**config.mk**
```make
export PLATFORM = ihp-sg13g2
export DESIGN_NAME = cmd_frame_decode
export DESIGN_NICKNAME = d
export VERILOG_FILES = /design/src/rtl/cmd_frame_pkg.sv /design/src/rtl/cmd_frame_timer.sv /design/src/rtl/cmd_frame_decode.sv
export SDC_FILE = /design/constraint.sdc
export NUM_CORES = 1
export LEC_CHECK = 0
export BUFFER_PORTS_ARGS = -buffer_cell sg13g2_buf_2
export CELL_PAD_IN_SITES_DETAIL_PLACEMENT = 0
export CELL_PAD_IN_SITES_GLOBAL_PLACEMENT = 1
export CORE_MARGIN = 20
export CORE_UTILIZATION = 44
export CTS_CLUSTER_DIAMETER = 30
export DETAILED_ROUTE_END_ITERATION = 6
export PLACE_DENSITY_LB_ADDON = 0.1
export SETUP_SLACK_MARGIN = 0.15
export SLEW_MARGIN = 0
export SYNTH_ARGS = -nofsm -noshare
export SYNTH_HDL_FRONTEND = slang
export SYNTH_SLANG_ARGS = --single-unit
export TNS_END_PERCENT = 10
```
**constraint.sdc**
```tcl
create_clock -name sclk -period 1.12 [get_ports sclk]
set_input_delay 0.224 -clock sclk [delete_from_list [all_inputs] [get_ports sclk]]
set_output_delay 0.224 -clock sclk [all_outputs]
set_load 0.02 [all_outputs]
```
**src/rtl/cmd_frame_pkg.sv**
```systemverilog
// Shared types and constants for the UART command-frame decoder.
package cmd_frame_pkg;

    typedef enum logic [1:0] {
        S_IDLE  = 2'd0,
        S_ADDR  = 2'd1,
        S_WDATA = 2'd2
    } state_e;

    localparam logic [7:0] CMD_WRITE_DEF = 8'h55;
    localparam logic [7:0] CMD_READ_DEF  = 8'hAA;

    localparam logic OP_WRITE = 1'b0;
    localparam logic OP_READ  = 1'b1;

    function automatic int max3(input int a, input int b, input int c);
        int m;
        m = (a > b) ? a : b;
        return (m > c) ? m : c;
    endfunction

endpackage

```
**src/rtl/cmd_frame_timer.sv**
```systemverilog
// Inter-byte idle counter; o_expire is high while the count sits at TIMEOUT_CYC-1.
module cmd_frame_timer #(
    parameter int TIMEOUT_CYC = 50000
) (
    input  logic i_clk,
    input  logic i_rst_n,
    input  logic i_clear,
    input  logic i_enable,
    output logic o_expire
);

    localparam int TW = $clog2(TIMEOUT_CYC);
    localparam logic [TW-1:0] CNT_LAST = TW'(TIMEOUT_CYC - 1);

    logic [TW-1:0] r_cnt;

    always_ff @(posedge i_clk or negedge i_rst_n) begin
        if (!i_rst_n) begin
            r_cnt <= '0;
        end else if (i_clear) begin
            r_cnt <= '0;
        end else if (i_enable && (r_cnt != CNT_LAST)) begin
            r_cnt <= r_cnt + 1'b1;
        end
    end

    assign o_expire = i_enable && (r_cnt == CNT_LAST);

endmodule

```
**src/rtl/cmd_frame_decode.sv**
```systemverilog
// UART command-frame decoder: opcode, big-endian address, write payload into the FIFO.
// Define CMD_FRAME_TIMEOUT_EN to abandon frames that stall for TIMEOUT_CYC cycles.
module cmd_frame_decode
    import cmd_frame_pkg::*;
#(
    parameter logic [7:0] CMD_WRITE   = CMD_WRITE_DEF,
    parameter logic [7:0] CMD_READ    = CMD_READ_DEF,
    parameter int         ADDR_BYTES  = 2,
    parameter int         WR_LEN      = 4,
    parameter int         TIMEOUT_CYC = 50000
) (
    input  logic                                            sclk,
    input  logic                                            srst_n,
    input  logic                                            uart_flag,
    input  logic [7:0]                                      uart_data,
    output logic                                            wfifo_wr_en,
    output logic [7:0]                                      wfifo_wdata,
    output logic                                            wr_trig,
    output logic                                            rd_trig,
    output logic [((ADDR_BYTES == 0) ? 1 : 8*ADDR_BYTES)-1:0] cmd_addr,
    output logic                                            cmd_err,
    output logic                                            tmo_err,
    output logic                                            busy
);

    localparam int AW = (ADDR_BYTES == 0) ? 1 : 8*ADDR_BYTES;
    localparam int CW = $clog2(max3(WR_LEN, ADDR_BYTES, 2));
    localparam logic [CW-1:0] ADDR_LAST = CW'((ADDR_BYTES > 0) ? ADDR_BYTES - 1 : 0);
    localparam logic [CW-1:0] WR_LAST   = CW'(WR_LEN - 1);

    if (ADDR_BYTES < 0 || ADDR_BYTES > 4 || WR_LEN < 1 || WR_LEN > 256 || TIMEOUT_CYC < 2) begin : g_bad_params
        $error("cmd_frame_decode: parameter out of range");
    end

    state_e          r_state;
    state_e          w_state_nxt;
    logic [CW-1:0]   r_byte_cnt;
    logic [AW-1:0]   r_addr_sh;
    logic [AW-1:0]   r_cmd_addr;
    logic            r_op;
    logic            r_wfifo_wr_en;
    logic [7:0]      r_wfifo_wdata;
    logic            r_wr_trig;
    logic            r_rd_trig;
    logic            r_cmd_err;
    logic            r_tmo_err;
    logic            r_busy;

    logic            w_is_wr;
    logic            w_is_rd;
    logic            w_addr_last;
    logic            w_data_last;
    logic [AW+7:0]   w_addr_ext;
    logic [AW-1:0]   w_addr_shift;
    logic            w_tmo;
    logic            w_push;
    logic            w_wr_trig;
    logic            w_rd_trig;
    logic            w_cmd_err;

    assign w_is_wr      = (uart_data == CMD_WRITE);
    assign w_is_rd      = (uart_data == CMD_READ) && !w_is_wr;
    assign w_addr_last  = (r_byte_cnt == ADDR_LAST);
    assign w_data_last  = (r_byte_cnt == WR_LAST);
    // Appending the byte and keeping the low AW bits works for every address width, including 8.
    assign w_addr_ext   = {r_addr_sh, uart_data};
    assign w_addr_shift = w_addr_ext[AW-1:0];

`ifdef CMD_FRAME_TIMEOUT_EN
    logic w_tmo_raw;

    cmd_frame_timer #(
        .TIMEOUT_CYC (TIMEOUT_CYC)
    ) u_timer (
        .i_clk    (sclk),
        .i_rst_n  (srst_n),
        .i_clear  (uart_flag | w_tmo_raw | (r_state == S_IDLE)),
        .i_enable (r_state != S_IDLE),
        .o_expire (w_tmo_raw)
    );

    // A byte arriving on the expiry cycle wins over the timeout.
    assign w_tmo = w_tmo_raw && !uart_flag;
`else
    assign w_tmo = 1'b0;
`endif

    always_ff @(posedge sclk or negedge srst_n) begin
        if (!srst_n) begin
            r_state <= S_IDLE;
        end else begin
            r_state <= w_state_nxt;
        end
    end

    always_comb begin
        w_state_nxt = r_state;
        if (w_tmo) begin
            w_state_nxt = S_IDLE;
        end else if (uart_flag) begin
            case (r_state)
                S_IDLE: begin
                    if (w_is_wr) begin
                        w_state_nxt = (ADDR_BYTES == 0) ? S_WDATA : S_ADDR;
                    end else if (w_is_rd) begin
                        w_state_nxt = (ADDR_BYTES == 0) ? S_IDLE : S_ADDR;
                    end
                end
                S_ADDR: begin
                    if (w_addr_last) begin
                        w_state_nxt = (r_op == OP_WRITE) ? S_WDATA : S_IDLE;
                    end
                end
                S_WDATA: begin
                    if (w_data_last) begin
                        w_state_nxt = S_IDLE;
                    end
                end
                default: w_state_nxt = S_IDLE;
            endcase
        end
    end

    always_comb begin
        w_push    = uart_flag && (r_state == S_WDATA) && !w_tmo;
        w_wr_trig = w_push && w_data_last;
        w_rd_trig = 1'b0;
        w_cmd_err = 1'b0;
        if (uart_flag && !w_tmo) begin
            if (r_state == S_IDLE) begin
                w_cmd_err = !w_is_wr && !w_is_rd;
                w_rd_trig = w_is_rd && (ADDR_BYTES == 0);
            end else if (r_state == S_ADDR) begin
                w_rd_trig = w_addr_last && (r_op == OP_READ);
            end
        end
    end

    always_ff @(posedge sclk or negedge srst_n) begin
        if (!srst_n) begin
            r_byte_cnt <= '0;
            r_addr_sh  <= '0;
            r_cmd_addr <= '0;
            r_op       <= OP_WRITE;
        end else if (w_tmo) begin
            r_byte_cnt <= '0;
        end else if (uart_flag) begin
            case (r_state)
                S_IDLE: begin
                    if (w_is_wr) begin
                        r_op <= OP_WRITE;
                    end else if (w_is_rd) begin
                        r_op <= OP_READ;
                    end
                end
                S_ADDR: begin
                    r_addr_sh <= w_addr_shift;
                    if (w_addr_last) begin
                        r_byte_cnt <= '0;
                        r_cmd_addr <= w_addr_shift;
                    end else begin
                        r_byte_cnt <= r_byte_cnt + 1'b1;
                    end
                end
                S_WDATA: begin
                    if (w_data_last) begin
                        r_byte_cnt <= '0;
                    end else begin
                        r_byte_cnt <= r_byte_cnt + 1'b1;
                    end
                end
                default: r_byte_cnt <= '0;
            endcase
        end
    end

    always_ff @(posedge sclk or negedge srst_n) begin
        if (!srst_n) begin
            r_wfifo_wr_en <= 1'b0;
            r_wfifo_wdata <= '0;
            r_wr_trig     <= 1'b0;
            r_rd_trig     <= 1'b0;
            r_cmd_err     <= 1'b0;
            r_tmo_err     <= 1'b0;
            r_busy        <= 1'b0;
        end else begin
            r_wfifo_wr_en <= w_push;
            if (w_push) begin
                r_wfifo_wdata <= uart_data;
            end
            r_wr_trig     <= w_wr_trig;
            r_rd_trig     <= w_rd_trig;
            r_cmd_err     <= w_cmd_err;
            r_tmo_err     <= w_tmo;
            r_busy        <= (w_state_nxt != S_IDLE);
        end
    end

    assign wfifo_wr_en = r_wfifo_wr_en;
    assign wfifo_wdata = r_wfifo_wdata;
    assign wr_trig     = r_wr_trig;
    assign rd_trig     = r_rd_trig;
    assign cmd_addr    = r_cmd_addr;
    assign cmd_err     = r_cmd_err;
    assign tmo_err     = r_tmo_err;
    assign busy        = r_busy;

endmodule
```
==> results.json <==
{
  "grt.total_usage_pct": 4.903,
  "syn-num-nets": 127,
  "cts_made_buffers": 9,
  "wl_microns": 5073,
  "postCtsHoldBufs": 0,
  "busiest_layer": "Metal2",
  "die_w_microns": 123.6,
  "clk_pin_slew_ns": 0.04,
  "critical_path.cell_chain": "nand2b_2 > nor2_2 > buf_2 > mux2_1",
  "n_tap_cell": 0,
  "slew_headroom_pct": 90.72,
  "clock-root-buffer": "buf_4",
  "rsz0062_at_grt": "true",
  "finalHoldViolations": 0,
  "cts.sinks": 42,
  "path_max_fanout": 8,
  "end_kind": "flip-flop",
  "worst_setup_path_start_kind": "flip-flop",
  "wl_per_cell_microns": 28.03,
  "clock_path_buffers": 2,
  "initial_core_util_pct": 46.60,
  "setup_violations": 0,
  "pin_count": 41,
  "status": "finished, final reports clean",
  "maxCapViolations": 0,
  "ys_seq_area_share_pct": 66.98,
  "critical-path-top-delay-family": "flip-flops",
  "dp_hpwl_microns": 4013,
  "layout-drive-gt1-share_pct": 31.49,
  "path_buf_inv": 1,
  "synth_top_cell_by_area": "dfrbpq_1",
  "maxSlewViolCount": 0,
  "vdd_ir_drop_max_mv": 5.994,
  "crit_required_ns": 1.23,
  "synth_common_cells": "dfrbpq_1, mux2_1, o21ai_1",
  "core-area_sq_um": 6592,
  "drcViolationCount": 0,
  "grt-ovfl-total": 0,
  "rrSetupSlack_ns": 0.19,
  "via_count": 1040,
  "period_share_pct": 83.26,
  "yosys_register_bits": 42,
  "skew_ns": 0.003471,
  "drtIter0Drc": 76,
  "grt_pass1_vias": 1165,
  "first_pass_iters": 4,
  "antenna_found_initial": 0,
  "grt_max_degree": 9,
  "antenna_left": 0,
  "fin_nets": 188,
  "cp.arrival_ns": 1.04,
  "fanout_violations": 0,
  "synth_top_area_share_pct": 66.98,
  "via_per_inst": 5.746,
  "metal2_usage_pct": 12.12,
  "period_needed_ns": 0.9325,
  "htreeDepth": 3,
  "yosys_warnings": 1,
  "clk_latency_ns": 0.22,
  "syn_to_final_growth_pct": 19.49,
  "holdWs_ns": 0.2164,
  "place.gp.congestion": 0.5335,
  "synthCells": 116,
  "cts_tree": "done",
  "syn_avg_cell_area_sq_um": 26.48,
  "max_freq_mhz": 1072,
  "grt_pass1_wl_microns": 7934,
  "synth_most_common_cell": "dfrbpq_1",
  "netlist_area_sq_um": 3072,
  "hold_path_class": "in -> async",
  "row_count": 21,
  "critPathMaxStageDelay_ns": 0.26,
  "p_leak_nw": 198.6,
  "path_class": "reg -> reg",
  "port-buffer-count": 39,
  "p_total_w": 0.003060,
  "synth_cell_types": 24,
  "fillers": 370,
  "setup-tns-final_ns": 0,
  "die_y_microns": 123.6,
  "gr-usage-metal4_pct": 0,
  "die_area_sq_um": 15270,
  "diodes": 0,
  "synth_ff_type": "dfrbpq_1",
  "max_slew.worst_pin.slew_ns": 0.2326,
  "critPathSlowestCell": "dfrbpq_1",
  "ys_top_cells_by_area": "dfrbpq_1, mux2_1, o21ai_1",
  "p_per_area_nw_per_um2": 833.8,
  "grt_util_metal3_pct": 7.977
}
[cells in the final DEF (no fill, tap or decap), types with 2 or more instances in the layout]
master | netlist | layout
inv_1 | 4 | 10
nand3_1 | 2 | 2
dfrbpq_1 | 42 | 41
buf_4 | 0 | 11
a22oi_1 | 2 | 2
a21oi_1 | 2 | 2
buf_2 | 2 | 42
buf_1 | 1 | 10
mux2_1 | 33 | 33
nor3_1 | 4 | 4
a21o_1 | 2 | 2
o21ai_1 | 6 | 6
and4_1 | 2 | 2
nand3b_1 | 2 | 2
and2_1 | 2 | 2
[registers in the layout, summed over array words and instances, names as in the netlist]
| name | count |
|---|---|
| busy | 1 |
| cmd_addr | 16 |
| cmd_err | 1 |
| r_addr_sh | 8 |
| r_byte_cnt | 2 |
| r_op | 1 |
| r_state | 2 |
| rd_trig | 1 |
| wfifo_wdata | 8 |
| wfifo_wr_en | 1 |
| wr_trig | 1 |
[area by class of cell]
cell class                      instances  area, sq um  share of cell area, %
Clock buffer                            9        130.6                  3.559
Timing Repair Buffer                   54        482.6                  13.15
Sequential cell                        42         2059                  56.10
Inverter                                4        21.77                 0.5932
Multi-Input combinational cell         65        936.2                  25.51
Clock inverter                          6        32.66                 0.8898
Tie cell                                1        7.258                 0.1977
[metal layers]
metal	vias up	wire, microns
Metal1	576	-
Metal2	458	2695
Metal3	6	2318
Metal4	0	59
Metal5	-	0
[cells by family after synthesis]
kind of cell / Yosys count / synth area share, %
buffers and inverters: 8 / 2.304
other: 1 / 0.2363
and+or+nand+nor: 20 / 7.088
AOI/OAI and AO/OA: 12 / 3.896
muxes: 33 / 19.49
DFF: 42 / 66.98
[power by group]
group	total, W	switching, W	internal [W]
Combinational	0.000223	0.000118	0.000106
Clock	0.000639	0.000328	0.000311
Sequential	0.00220	0.0000348	0.00216
Total	0.00306	0.000480	0.00258
[what timing repair did]
| action | in CTS | in global routing |
|---|---|---|
| pin swaps | 0 | 2 |
| endpoints found under the setup margin | 10 | 22 |
| resized for setup | 2 | 1 |
| setup buffers | 0 | 1 |
| hold endpoints to repair | 0 | 0 |
[path summary, 6_finish.rpt]
path                            cells past startpoint              to           from
worst max-delay path                                4     cmd_addr[2]  r_byte_cnt[0]
worst min-delay path                                1    r_addr_sh[0]         srst_n
worst max register to register                      4     cmd_addr[2]  r_byte_cnt[0]
worst min register to register                      2         rd_trig           r_op
max in group asynchronous                           2            r_op         srst_n
min in group sclk                                   2  wfifo_wdata[6]   uart_data[6]
[per-stage QoR]
step	setup WS [ns]	cell area [sq um]	cells	utilization [%]
2_1_floorplan	0.1863	3072	116	-
3_3_place_gp	0.1055	3487	165	52.90
3_5_place_dp	0.06860	3487	165	52.90
4_1_cts	0.1414	3654	180	55.44
5_1_grt	0.1153	3671	181	55.68
6_report	0.1875	3671	181	55.68
(Power assumes the default switching activity.)
